## src/rtl/usb_ep_pkg.sv

```systemverilog
// rtl/usb_ep_pkg.sv - shared types and constants for the USB bulk IN endpoint
// Purpose: FSM state encoding and the legal MAX_PKT payload sizes for full-speed bulk.
// Ports: none (package).
package usb_ep_pkg;

  typedef enum logic [2:0] {
    ST_IDLE     = 3'd0,
    ST_REQ      = 3'd1,
    ST_PUT      = 3'd2,
    ST_DONE     = 3'd3,
    ST_WAIT_ACK = 3'd4
  } ep_state_t;

  localparam int MAX_PKT_8  = 8;
  localparam int MAX_PKT_16 = 16;
  localparam int MAX_PKT_32 = 32;
  localparam int MAX_PKT_64 = 64;

endpackage

```

## src/rtl/usb_ep_byte_fifo.sv

```systemverilog
// rtl/usb_ep_byte_fifo.sv - show-ahead byte FIFO for the bulk IN endpoint
// Purpose: power-of-two deep byte buffer; dout is the head byte straight from storage.
// Ports:
//   clk, reset (sync, active-low)
//   push, din  : write one byte (ignored when full)
//   pop        : drop the head byte (ignored when empty)
//   dout       : head byte, valid while !empty
//   level      : bytes buffered (0..FIFO_DEPTH)
//   full/empty : level == FIFO_DEPTH / level == 0
module usb_ep_byte_fifo #(
  parameter  int FIFO_DEPTH = 64,
  localparam int AW         = $clog2(FIFO_DEPTH),
  localparam int LW         = AW + 1
) (
  input  logic          clk,
  input  logic          reset,
  input  logic          push,
  input  logic [7:0]    din,
  input  logic          pop,
  output logic [7:0]    dout,
  output logic [LW-1:0] level,
  output logic          full,
  output logic          empty
);

  logic [7:0]    r_mem [FIFO_DEPTH];
  logic [AW-1:0] r_wr_ptr;
  logic [AW-1:0] r_rd_ptr;
  logic [LW-1:0] r_level;
  logic          w_push;
  logic          w_pop;

  assign full  = (r_level == LW'(FIFO_DEPTH));
  assign empty = (r_level == '0);
  assign w_push = push && !full;
  assign w_pop  = pop && !empty;
  assign dout  = r_mem[r_rd_ptr];
  assign level = r_level;

  // Pointers are exactly AW bits wide, so the +1 wraps modulo FIFO_DEPTH.
  always_ff @(posedge clk) begin
    if (!reset) begin
      r_wr_ptr <= '0;
      r_rd_ptr <= '0;
      r_level  <= '0;
    end else begin
      if (w_push) r_wr_ptr <= r_wr_ptr + AW'(1);
      if (w_pop)  r_rd_ptr <= r_rd_ptr + AW'(1);
      case ({w_push, w_pop})
        2'b10:   r_level <= r_level + LW'(1);
        2'b01:   r_level <= r_level - LW'(1);
        default: r_level <= r_level;
      endcase
    end
  end

  always_ff @(posedge clk) begin
    if (w_push) r_mem[r_wr_ptr] <= din;
  end

endmodule

```

## src/rtl/usb_bulk_in_ep.sv

```systemverilog
// rtl/usb_bulk_in_ep.sv - bulk IN endpoint packetiser for one usb_fs_pe IN slot
// Purpose: buffers application bytes and sends them as packets of up to MAX_PKT bytes;
//   short packets leave on flush or after TIMEOUT_FRAMES SOFs. Optional macro
//   USB_BULK_IN_ZLP_EN appends a zero-length packet after a flushed full-size packet.
// Ports:
//   clk, reset (sync, active-low)
//   wr_valid/wr_ready/wr_data : application byte stream in
//   flush, stall, sof_valid   : flush pulse, halt level, SOF strobe
//   in_ep_req/grant           : PE arbiter handshake
//   in_ep_data_free/put/data  : byte transfer into the PE IN buffer
//   in_ep_data_done           : one-cycle end-of-packet pulse
//   in_ep_stall, in_ep_acked  : halt indication, host ACK
//   fifo_level                : bytes buffered
module usb_bulk_in_ep
  import usb_ep_pkg::*;
#(
  parameter  int FIFO_DEPTH     = 64,
  parameter  int MAX_PKT        = 32,
  parameter  int TIMEOUT_FRAMES = 2,
  localparam int LW             = $clog2(FIFO_DEPTH) + 1
) (
  input  logic          clk,
  input  logic          reset,
  input  logic          wr_valid,
  output logic          wr_ready,
  input  logic [7:0]    wr_data,
  input  logic          flush,
  input  logic          stall,
  input  logic          sof_valid,
  output logic          in_ep_req,
  input  logic          in_ep_grant,
  input  logic          in_ep_data_free,
  output logic          in_ep_data_put,
  output logic [7:0]    in_ep_data,
  output logic          in_ep_data_done,
  output logic          in_ep_stall,
  input  logic          in_ep_acked,
  output logic [LW-1:0] fifo_level
);

  localparam int PW = $clog2(MAX_PKT) + 1;
  localparam int SW = $clog2(TIMEOUT_FRAMES + 1) + 1;

  ep_state_t     r_state;
  logic          r_req;
  logic          r_done;
  logic          r_flush_pend;
  logic [PW-1:0] r_cnt;
  logic [PW-1:0] r_pkt_len;
  logic [SW-1:0] r_sof_cnt;

  logic [LW-1:0] w_level;
  logic [7:0]    w_head;
  logic          w_full;
  logic          w_empty;
  logic          w_push;
  logic          w_put;
  logic          w_timeout;
  logic          w_zlp_due;
  logic          w_level_nz;
  logic          w_full_pkt;
  logic          w_start;
  logic          w_last;
  logic [PW-1:0] w_pkt_len_next;

  usb_ep_byte_fifo #(.FIFO_DEPTH(FIFO_DEPTH)) u_fifo (
    .clk   (clk),
    .reset (reset),
    .push  (w_push),
    .din   (wr_data),
    .pop   (w_put),
    .dout  (w_head),
    .level (w_level),
    .full  (w_full),
    .empty (w_empty)
  );

  assign w_push     = wr_valid && !w_full;
  assign w_level_nz = (w_level != '0);
  assign w_full_pkt = (w_level >= LW'(MAX_PKT));
  assign w_timeout  = (TIMEOUT_FRAMES != 0) && (r_sof_cnt == SW'(TIMEOUT_FRAMES));

  // cnt < pkt_len already implies a byte is buffered; !empty is a belt-and-braces guard.
  assign w_put = (r_state == ST_PUT) && in_ep_grant && in_ep_data_free &&
                 (r_cnt < r_pkt_len) && !w_empty;

  assign w_start = !stall &&
                   (w_full_pkt || ((r_flush_pend || w_timeout) && w_level_nz) || w_zlp_due);

  assign w_pkt_len_next = w_zlp_due  ? '0 :
                          w_full_pkt ? PW'(MAX_PKT) : w_level[PW-1:0];

  // Leave PUT in the same cycle as the final put so done follows it directly.
  assign w_last = (r_pkt_len == '0) || (w_put && (r_cnt == r_pkt_len - PW'(1)));

  always_ff @(posedge clk) begin
    if (!reset) begin
      r_state   <= ST_IDLE;
      r_req     <= 1'b0;
      r_done    <= 1'b0;
      r_cnt     <= '0;
      r_pkt_len <= '0;
    end else begin
      r_done <= 1'b0;
      case (r_state)
        ST_IDLE: begin
          if (w_start) begin
            r_state <= ST_REQ;
            r_req   <= 1'b1;
          end
        end
        ST_REQ: begin
          if (in_ep_grant) begin
            r_state   <= ST_PUT;
            r_pkt_len <= w_pkt_len_next;
            r_cnt     <= '0;
          end
        end
        ST_PUT: begin
          if (w_put) r_cnt <= r_cnt + PW'(1);
          if (w_last) begin
            r_state <= ST_DONE;
            r_done  <= 1'b1;
          end
        end
        ST_DONE: begin
          r_state <= ST_WAIT_ACK;
          r_req   <= 1'b0;
        end
        ST_WAIT_ACK: begin
          if (in_ep_acked) r_state <= ST_IDLE;
        end
        default: begin
          r_state <= ST_IDLE;
          r_req   <= 1'b0;
        end
      endcase
    end
  end

  // Pending flush survives until the packet that drains the FIFO; an idle flush on an
  // empty FIFO with nothing owed simply evaporates.
  always_ff @(posedge clk) begin
    if (!reset) begin
      r_flush_pend <= 1'b0;
    end else if (flush) begin
      r_flush_pend <= 1'b1;
    end else if ((r_state == ST_DONE && !w_level_nz) ||
                 (r_state == ST_IDLE && !w_level_nz && !w_zlp_due)) begin
      r_flush_pend <= 1'b0;
    end
  end

  // SOF counter saturates at TIMEOUT_FRAMES; only counts while data waits in IDLE.
  always_ff @(posedge clk) begin
    if (!reset) begin
      r_sof_cnt <= '0;
    end else if (r_state != ST_IDLE || !w_level_nz) begin
      r_sof_cnt <= '0;
    end else if (sof_valid && r_sof_cnt != SW'(TIMEOUT_FRAMES)) begin
      r_sof_cnt <= r_sof_cnt + SW'(1);
    end
  end

`ifdef USB_BULK_IN_ZLP_EN
  // A flushed full-size packet that drains the FIFO is followed by a zero-length packet
  // so the host sees the transfer end.
  logic r_zlp_due;
  always_ff @(posedge clk) begin
    if (!reset) begin
      r_zlp_due <= 1'b0;
    end else if (r_state == ST_DONE) begin
      if (r_zlp_due) begin
        r_zlp_due <= 1'b0;
      end else if ((r_flush_pend || flush) && r_pkt_len == PW'(MAX_PKT) && !w_level_nz) begin
        r_zlp_due <= 1'b1;
      end
    end
  end
  assign w_zlp_due = r_zlp_due;
`else
  assign w_zlp_due = 1'b0;
`endif

  assign wr_ready        = !w_full;
  assign in_ep_req       = r_req;
  assign in_ep_data_done = r_done;
  assign in_ep_data_put  = w_put;
  assign in_ep_data      = (r_state == ST_PUT) ? w_head : 8'h00;
  assign in_ep_stall     = stall;
  assign fifo_level      = w_level;

endmodule
```

## config.mk

```make
export PLATFORM = ihp-sg13g2
export DESIGN_NAME = usb_bulk_in_ep
export DESIGN_NICKNAME = d
export VERILOG_FILES = /design/src/rtl/usb_ep_pkg.sv /design/src/rtl/usb_ep_byte_fifo.sv /design/src/rtl/usb_bulk_in_ep.sv
export SDC_FILE = /design/constraint.sdc
export NUM_CORES = 1
export LEC_CHECK = 0
export ABC_AREA = 0
export ABC_CLOCK_PERIOD_IN_PS = 5030
export BUFFER_PORTS_ARGS = -buffer_cell sg13g2_buf_4
export CAP_MARGIN = 40
export CORE_MARGIN = 24
export CORE_UTILIZATION = 39
export DETAILED_ROUTE_END_ITERATION = 8
export SLEW_MARGIN = 40
export SYNTH_ARGS = -nofsm -noshare
export SYNTH_HDL_FRONTEND = slang
export SYNTH_SLANG_ARGS = --single-unit
```

## constraint.sdc

```tcl
create_clock -name clk -period 5.03 [get_ports clk]
set_clock_uncertainty 0.15 [all_clocks]
set_input_delay 0.503 -clock clk [delete_from_list [all_inputs] [get_ports clk]]
set_output_delay 0.503 -clock clk [all_outputs]
set_load 0.01 [all_outputs]
```

==> reports/qor.yml, run 1 <==
outcome:
  status: "finished, violations left"
  failing_checks: "max-fanout violations"
floorplan:
  die_y_um: 403
  floorplan.tapcells: 0
  boundaryPins: 37
  die_w_um: 403
  coreArea_um2: 125000
  floorplan.initialDensity_pct: 39.4
  die_area_um2: 162000
  placementRows: 93
clock_network:
  htree_levels: 4
  cts_post_setup_buffers_inserted: 0
  clkLatencyLatePin_ns: 0.34
  cts_buffer_depth: 3
  clock_sink_count: 558
  cts_inserted_buffers: 87
  root_buffer: "sg13g2_buf_16"
  clk_pin_slew_worst_paths_ns: 0.03
  cts_resizes: 0
  cts_tree: "built"
  hold_buffers: 0
cells_and_area:
  nNetsFinal: 2506
  fillers: 6823
  design_area_um2: 56700
  final_layout_size_suffix_gt1_share_pct: 6.16
  flow.area_growth_from_synthesis_pct: 15.2
  final_core_utilization_pct: 45.4
  layout.cells.non_filler: 2499
synthesis:
  synth_area_um2: 49200
  most_common_cell_in_the_synthesized_netlist: "sg13g2_dfrbpq_1"
  ys_ff_latch: 558
  synth_top_flop_cell: "sg13g2_dfrbpq_1"
  synth.largest_area_cell: "sg13g2_dfrbpq_1"
  synth-warning-count: 1
  synth_area_leaders: "sg13g2_dfrbpq_1 56%, sg13g2_mux2_1 20%, sg13g2_mux4_1 12%"
  synth_cells: 1885
  synth-seq-area-share_pct: 55.6
  synth_top_area_share_pct: 55.6
  netlist_top_cells_count: "558 x sg13g2_dfrbpq_1, 537 x sg13g2_mux2_1, 151 x sg13g2_mux4_1"
  synth.distinct_cells: 42
  syn_avg_cell_area_um2: 26.1
power:
  leakagePower_nw: 4640
  max-vdd-ir-drop_mv: 3.55
  powerDensity_nw_per_um2: 189
worst_setup_path:
  critical-path-top-delay-family: "buffers and inverters"
  critical-path-top-cell-by-count: "sg13g2_buf_1"
  setup.worst_path.class: "reg -> out"
  crit_path_max_fanout: 7
  largest_stage_delay_on_the_critical_path_ns: 0.36
  cell_by_cell_trace_of_the_critical_path: "buf_1 -> buf_1 -> buf_1 -> mux4_1 -> mux4_1 -> nor3_1 -> nor4_1 -> and2_1 -> buf_4"
  cp_data_arrival_time_ns: 2.79
  cp.required_ns: 4.38
  worst_setup_path_end_kind: "output port"
  type_of_element_launching_the_critical_path: "register"
  crit_path_top_delay_cell: "sg13g2_dfrbpq_1"
  crit_buf_inv: 4
route:
  drc: 0
  routed_vias: 15600
  route.antenna.remaining_nets: 0
  detail_route.first_pass.iterations: 5
  wl_metal4_um: 1760
  wirelength_metal2_um: 48300
  routed_wl_metal3_um: 43900
  dr.first_iter.drc_count: 707
  wl_per_cell_um: 37.7
  vias_per_cell: 6.23
  drt_wl_total_um: 94200
placed_design:
  gp_routability_congestion: 0.479
  place_hpwl_um: 68500
  port-buffer-count: 36
  dp_slack_ns: 1.98
  placed_cell_area_um2: 52200
  place.detailed.instances: 2400
global_route:
  grt_usage_pct: 7.58
  vias_in_the_first_global_route: 17200
  antenna_violations_before_repair: 0
  largest_net_degree_at_the_start_of_global_routing: 17
  grt_first_pass_wirelength_um: 139000
  overflow: 0
timing:
  grt_setup_unrepaired: "false"
  pins_over_slew_limit: 0
  final.min_clock_period_ns: 3.44
  max-slew-margin-rel_pct: 48.7
  hold_viol_final: 0
  finalWorstSetupSlack_ns: 1.59
  fin_crit_sh_pct: 68.4
  tns_ns: 0
  fmax_ghz: 0.291
  count_of_final_setup_violators: 0
  drv_fanout: 2
  timing_worst_slew_pin_value_ns: 1.29
hold_path:
  min-delay-path-class: "reg -> reg"
job:
  cap_viol_max_count: 0
==> worst register-to-register path, stage by stage (launching register included) <==
cell and delay [ns]:
sg13g2_dfrbpq_1 0.26, sg13g2_nor4_2 0.12, sg13g2_nand3_1 0.24, sg13g2_nand2b_2 0.11, sg13g2_nor4_1 0.60, sg13g2_nand2_1 0.74
sg13g2_mux2_1 0.26
==> cells by family after synthesis <==
kind of cell / synth area share, %
flip-flops: 55.6
AND/OR/NAND/NOR: 5.49
other: 0.0148
XOR/XNOR: 0.384
AO/OA/AOI/OAI: 1.44
multiplexers: 31.5
buffers and inverters: 5.54
==> routing by layer <==
metal	GRT usage, %	share of wire (%)
Metal2	17.7	51
Metal3	12.8	47
Metal4	0.216	1.9
Metal5	0.0379	0.25
==> where the power goes <==
group	total [mW]	internal, mW	switching [mW]
logic	0.325	0.140	0.185
clock network	4.20	2.80	1.40
registers	6.20	6.16	0.0399
total	10.7	9.10	1.62
==> worst paths after layout <==
| kind | to | slack [ns] | from | cells past startpoint |
|---|---|---|---|---|
| max | in_ep_data[3] | 1.59 | register | 9 |
| min | r_pkt_len[3] | 0.16 | r_pkt_len[3] | 2 |
| max reg2reg | u_fifo.r_mem[1][3] | 2.42 | u_fifo.level[1] | 6 |
| min reg2reg | r_pkt_len[3] | 0.16 | r_pkt_len[3] | 2 |
==> state kept, by name, summed over array words and instances (netlist names), named ones only <==
register         flops
u_fifo.r_rd_ptr      6
u_fifo.level         7
r_pkt_len            6
u_fifo.r_mem       512
in_ep_data_done      1
in_ep_req            1
r_state              3
r_sof_cnt            3
u_fifo.r_wr_ptr      6
r_flush_pend         1
r_cnt                6
==> stage by stage <==
step | power [mW] | hold WS, ns
4_1_cts | 10.7 | 0.117
3_5_place_dp | 6.56 | 0.156
6_report | 10.7 | 0.164
3_3_place_gp | 6.55 | 0.139
5_1_grt | 10.9 | 0.128
2_1_floorplan | 6.47 | 0.133
==> layout make-up <==
| type | instances | area (um^2) | area share (%) |
|---|---|---|---|
| Antenna cell | 1 | 5.44 | 0.00961 |
| Clock buffer | 97 | 4400 | 7.77 |
| Clock inverter | 1 | 7.26 | 0.0128 |
| Inverter | 15 | 111 | 0.195 |
| Multi-Input combinational cell | 1078 | 19100 | 33.7 |
| Sequential cell | 558 | 27300 | 48.3 |
| Tie cell | 558 | 4050 | 7.15 |
| Timing Repair Buffer | 191 | 1650 | 2.91 |
==> cell usage in the layout (no fill, tap or decap), drive strengths merged <==
master	synthesis	routed
dfrbpq	558	558
tiehi	1	558
mux2	537	537
buf	232	288
mux4	151	151
nand2	88	88
nor2	52	52
and2	33	33
a21oi	29	29
o21ai	28	28
nand3	28	28
nor2b	24	24
nand2b	20	20
nor3	20	20
inv	15	16
nor4	12	12
xnor2	11	11
nand3b	8	8
a221oi	5	5
a21o	5	5
a22oi	5	5
nand4	5	5
or2	4	4
and4	4	4
and3	4	4
xor2	2	2
or4	2	2
antennanp	0	1
or3	1	1
(Power assumes the default switching activity.)
==> inputs of run 2 (changes only) <==
--- a/config.mk
+++ b/config.mk
@@ -6,7 +6,7 @@
 export NUM_CORES = 1
 export LEC_CHECK = 0
 export ABC_AREA = 0
-export ABC_CLOCK_PERIOD_IN_PS = 5030
+export ABC_CLOCK_PERIOD_IN_PS = 3480
 export BUFFER_PORTS_ARGS = -buffer_cell sg13g2_buf_4
 export CAP_MARGIN = 40
 export CORE_MARGIN = 24
==> constraint.sdc (replaced) <==
create_clock -name clk -period 3.48 [get_ports clk]
set_clock_uncertainty 0.15 [all_clocks]
set_input_delay 0.348 -clock clk [delete_from_list [all_inputs] [get_ports clk]]
set_output_delay 0.348 -clock clk [all_outputs]
set_load 0.01 [all_outputs]
==> run 2 against run 1 <==
  * The run still ends with max-fanout violations unresolved
  * Sequential share of layout area shrank 0.28 points
  * Non-clock buffer count grew 37
  * Clock-buffer cell count unchanged
  * Worst setup slack worse by 1.1 ns
  * Register-to-register slack worse by 1.3 ns
  * Global-route usage about the same
  * Utilization grew 0.27 points
  * Routed wire length increased by 0.70%
  * Via count is 1.9% higher
  * Die area did not move
==> reports/qor.yml, run 2 (synthesized netlist as in run 1, its figures left out) <==
outcome:
  status: "finished, violations left"
  failing_checks: "max-fanout violations"
timing:
  fin_crit_sh_pct: 85.4
  fmax_ghz: 0.337
  grt_setup_unrepaired: "false"
  hold_viol_final: 0
  count_of_final_setup_violators: 0
  timing_worst_slew_pin_value_ns: 0.799
  worst_hold_slack_ns: 0.0821
  finalWorstSetupSlack_ns: 0.509
  max-slew-margin-rel_pct: 68.1
  tns_ns: 0
  drv_fanout: 1
  final.min_clock_period_ns: 2.97
  pins_over_slew_limit: 0
worst_setup_path:
  cell_by_cell_trace_of_the_critical_path: "buf_1 -> buf_1 -> mux4_1 -> mux4_1 -> o21ai_1 -> a21o_1 -> nand3_1 -> buf_4"
  largest_stage_delay_on_the_critical_path_ns: 0.34
  crit_path_top_delay_cell: "sg13g2_dfrbpq_1"
  critical-path-top-delay-family: "buffers and inverters"
  cp_data_arrival_time_ns: 2.47
  type_of_element_launching_the_critical_path: "register"
  crit_path_max_fanout: 8
  setup.worst_path.class: "reg -> out"
  crit_buf_inv: 3
  worst_setup_path_end_kind: "output port"
  cp.required_ns: 2.98
route:
  dr.first_iter.drc_count: 612
  vias_per_cell: 6.26
  detail_route.first_pass.iterations: 5
  drc: 0
  routed_vias: 15900
  drt_wl_total_um: 94900
  route.antenna.remaining_nets: 0
  wl_per_cell_um: 37.4
power:
  power.net_switching_mw: 2.30
  powerDensity_nw_per_um2: 271
  clock_power_share_pct: 39.0
  max-vdd-ir-drop_mv: 3.34
  power.total_mw: 15.5
  leakagePower_nw: 4610
  comb_power_share_pct: 3.0
  sw_frac_of_total_pct: 14.9
  internal_power_contribution_mw: 13.1
  power.sequential.fraction_pct: 58.0
clock_network:
  cts_inserted_buffers: 87
  hold_buffers: 2
  cts_post_setup_buffers_inserted: 0
  cts_resizes: 0
  clock_sink_count: 558
  root_buffer: "sg13g2_buf_16"
  htree_levels: 4
  clkLatencyLatePin_ns: 0.34
  cts_buffer_depth: 3
  cts_tree: "built"
  clk_pin_slew_worst_paths_ns: 0.02
floorplan:
  die_y_um: 403
  floorplan.tapcells: 0
  boundaryPins: 37
  die_area_um2: 162000
  coreArea_um2: 125000
  die_w_um: 403
  floorplan.initialDensity_pct: 39.4
  placementRows: 93
placed_design:
  place_hpwl_um: 69700
  placed_cell_area_um2: 52500
  port-buffer-count: 36
  dp_slack_ns: 0.902
  place.detailed.instances: 2434
  gp_routability_congestion: 0.472
global_route:
  largest_net_degree_at_the_start_of_global_routing: 17
  antenna_violations_before_repair: 1
  overflow: 0
  grt_usage_pct: 7.61
  grt_first_pass_wirelength_um: 139000
  vias_in_the_first_global_route: 17300
cells_and_area:
  largest_register_ffs: 512
  final_core_utilization_pct: 45.7
  flow.area_growth_from_synthesis_pct: 15.9
  design_area_um2: 57000
  layout.cells.non_filler: 2535
  fillers: 6852
  nNetsFinal: 2543
  commonest_cells_after_routing_fill_and_taps_aside: "558 x sg13g2_dfrbpq_1, 558 x sg13g2_tiehi, 537 x sg13g2_mux2_1"
  final_layout_size_suffix_gt1_share_pct: 6.71
  registers.top_by_ff_count: "u_fifo.r_mem"
  antennaDiodeCount: 0
hold_path:
  min-delay-path-class: "in -> reg"
job:
  cap_viol_max_count: 0
==> run 2: changes by cell type in the layout (fill, tap and decap cells not counted) <==
cell	previous run	this run
sg13g2_buf_8	0	1
sg13g2_buf_1	154	172
sg13g2_antennanp	1	0
sg13g2_buf_2	1	16
sg13g2_dlygate4sd3_1	0	3
==> run 2: worst paths after layout <==
kind	end	depth (start not counted)	slack (ns)	start
setup reg to reg	u_fifo.r_mem[17][5]	7	1.09	u_fifo.level[1]
hold reg to reg	r_flush_pend	2	0.15	r_flush_pend
setup / recovery	in_ep_data[7]	8	0.51	register
hold / removal	u_fifo.r_mem[23][0]	2	0.08	wr_data[0]
==> run 2: cell type report <==
type	instances	area [um^2]	share of cell area (%)
Clock buffer	97	4400	7.72
Clock inverter	1	7.26	0.0127
Sequential cell	558	27300	48.0
Tie cell	558	4050	7.11
Multi-Input combinational cell	1078	19100	33.5
Timing Repair Buffer	228	1990	3.49
Inverter	15	111	0.194
==> run 2: power groups by stage <==
stage	Clock [mW]	Combinational (mW)	Sequential, mW
6_report	6.03	0.471	8.96
5_1_grt	6.30	0.522	8.96
4_1_cts	6.07	0.463	8.96
3_5_place_dp	0	0.458	9.03
3_3_place_gp	0	0.451	9.02
2_1_floorplan	0	0.343	9.00
==> run 2: metal layers <==
metal   track usage [%]  part of all wire [%]  routed length, um  vias up
Metal5           0.0463                  0.16                151        -
Metal4           0.0884                   1.5               1450        2
Metal3             13.0                    47              44600      218
Metal2             17.7                    51              48700     7523
Metal1                -                     -                  -     8117
==> inputs of run 3 (changes only) <==
--- a/config.mk
+++ b/config.mk
@@ -11,6 +11,7 @@
 export CAP_MARGIN = 40
 export CORE_MARGIN = 24
 export CORE_UTILIZATION = 39
+export CTS_BUF_LIST = sg13g2_buf_2
 export DETAILED_ROUTE_END_ITERATION = 8
 export SLEW_MARGIN = 40
 export SYNTH_ARGS = -nofsm -noshare
==> run 3 against run 2 <==
  * The run still ends with max-fanout violations unresolved
  * Sequential power is 0.9% lower
  * Via count is 3.7% higher
  * Clock power is 54% lower
  * First-iteration DRC count is 18% higher
  * Clock-buffer cell count is 90 higher
  * Sequential cell count stayed put
  * Die area stayed put
  * Global-route usage is 0.13 points higher
  * Cell area is 3.4% lower
  * Register-to-register slack worse by 0.23 ns
  * Highest routed layer unchanged
==> reports/qor.yml, run 3 (synthesized netlist as in run 1, its figures left out) <==
outcome:
  status: "finished, violations left"
  failing_checks: "max-fanout violations"
worst_setup_path:
  setup.reg_to_reg.worst_slack_ns: 0.86
  cp.required_ns: 2.98
  crit_path_max_fanout: 7
  setup.worst_path.class: "reg -> out"
  rr_startpoint: "r_pkt_len[0]"
  cp_data_arrival_time_ns: 2.66
  r2r-end: "r_state[0]"
  type_of_element_launching_the_critical_path: "register"
  cp-endpoint: "in_ep_data[0]"
  worstRegToRegCells: 10
  worst_setup_path_end_kind: "output port"
timing:
  fin_crit_sh_pct: 90.8
  max-slew-margin-rel_pct: 66.6
  drv_fanout: 1
  pins_over_slew_limit: 0
  count_of_final_setup_violators: 0
  tns_ns: 0
  grt_setup_unrepaired: "false"
  hold_viol_final: 0
  timing_worst_slew_pin_value_ns: 0.837
  final.min_clock_period_ns: 3.16
  fmax_ghz: 0.316
placed_design:
  placed_cell_area_um2: 52500
  place_hpwl_um: 69700
  gp_routability_congestion: 0.472
  port-buffer-count: 36
clock_network:
  clkLatencyLatePin_ns: 0.71
  htree_levels: 5
  clock_sink_count: 558
  cts_inserted_buffers: 182
  root_buffer: "sg13g2_buf_2"
  clk_pin_slew_worst_paths_ns: 0.06
  cts_tree: "built"
  cts_buffer_depth: 4
floorplan:
  floorplan.tapcells: 0
  die_y_um: 403
  placementRows: 93
  floorplan.initialDensity_pct: 39.4
  die_area_um2: 162000
  boundaryPins: 37
  coreArea_um2: 125000
  die_w_um: 403
cells_and_area:
  antennaDiodeCount: 0
  flow.area_growth_from_synthesis_pct: 12.0
  mostFrequentLayoutCell: "sg13g2_tiehi"
  registers.top_by_ff_count: "u_fifo.r_mem"
  largest_register_ffs: 512
  total_area_of_multi_input_combinational_cells_um2: 19100
  nNetsFinal: 2664
  fillers: 7102
  design_area_um2: 55100
  commonest_cells_after_routing_fill_and_taps_aside: "558 x sg13g2_tiehi, 556 x sg13g2_dfrbpq_1, 537 x sg13g2_mux2_1"
  final_layout_size_suffix_gt1_share_pct: 10.2
  seqCellArea_um2: 27300
route:
  dr.first_iter.drc_count: 725
  detail_route.first_pass.iterations: 5
  wl_per_cell_um: 35.7
  drt_wl_total_um: 96600
  vias_per_cell: 6.07
  drc: 0
  route.antenna.remaining_nets: 0
  routed_vias: 16500
global_route:
  overflow: 0
  vias_in_the_first_global_route: 17900
  grt_usage_pct: 7.74
  antenna_violations_before_repair: 2
  grt_first_pass_wirelength_um: 142000
  largest_net_degree_at_the_start_of_global_routing: 17
power:
  power.sequential.fraction_pct: 73.0
  sw_frac_of_total_pct: 16.4
  leakagePower_nw: 4630
  power.net_switching_mw: 2.00
  clock_power_share_pct: 23.0
  internal_power_contribution_mw: 10.2
  comb_power_share_pct: 4.0
  powerDensity_nw_per_um2: 221
  max-vdd-ir-drop_mv: 3.41
hold_path:
  min-delay-path-class: "in -> reg"
job:
  cap_viol_max_count: 0
-- run 3: timing repair --
action,CTS,global route
hold buffers,19,10
endpoints found under the setup margin,0,7
gates resized for setup,0,11
setup buffers,0,0
endpoints found under the hold margin,179,19
-- run 3: area by class of cell --
type                       instances  share of cell area [%]
tie                              558                    7.36
sequential                       558                    49.7
inverter                          15                   0.208
clock buffer                     187                    3.08
multi-input combinational       1078                    34.7
clock inverter                    60                   0.613
timing repair buffer             254                    4.41
-- run 3: metrics by stage --
step	power (mW)	hold WS, ns	utilization, %	worst slack [ns]	cells
after floorplan	9.34	0.133	-	1.64	2442
after global placement	9.47	0.154	42.1	0.874	2434
after detailed placement	9.48	0.147	42.1	0.902	2434
after CTS	12.1	0.0116	44.0	0.111	2700
after global routing	12.5	0.00772	44.2	0.0376	2710
final	12.2	0.127	44.2	0.319	2710
-- run 3: worst min path at each step --
stage | start | to | slack, ns | depth (start not counted)
2_1_floorplan | r_flush_pend | r_flush_pend | 0.13 | 2
6_report | wr_data[5] | u_fifo.r_mem[1][5] | 0.13 | 3
5_1_grt | wr_data[3] | u_fifo.r_mem[55][3] | 0.008 | 3
3_5_place_dp | r_flush_pend | r_flush_pend | 0.15 | 2
4_1_cts | in_ep_data_free | u_fifo.level[6] | 0.01 | 7
3_3_place_gp | r_flush_pend | r_flush_pend | 0.15 | 2
-- run 3: per-layer routing --
metal | global-route usage, % | vias to the layer above | routed length [um]
Metal1 | - | 8370 | -
Metal2 | 18.2 | 7810 | 49600
Metal3 | 13.0 | 265 | 45000
Metal4 | 0.172 | 6 | 1910
Metal5 | 0.0526 | - | 202
-- run 3: power groups by stage --
stage	Sequential, mW	Clock, mW	Combinational [mW]
6_report	8.88	2.79	0.487
5_1_grt	8.87	3.12	0.540
4_1_cts	8.88	2.79	0.476
3_5_place_dp	9.03	0	0.458
3_3_place_gp	9.02	0	0.451
2_1_floorplan	9.00	0	0.343
-- run 3: critical path, cell delays in order (launching register included) --
cell,delay (ns)
sg13g2_dfrbpq_1,0.30
sg13g2_buf_2,0.21
sg13g2_buf_1,0.20
sg13g2_buf_2,0.23
sg13g2_mux4_1,0.29
sg13g2_mux4_1,0.27
sg13g2_a22oi_1,0.20
sg13g2_o21ai_1,0.16
sg13g2_buf_4,0.12
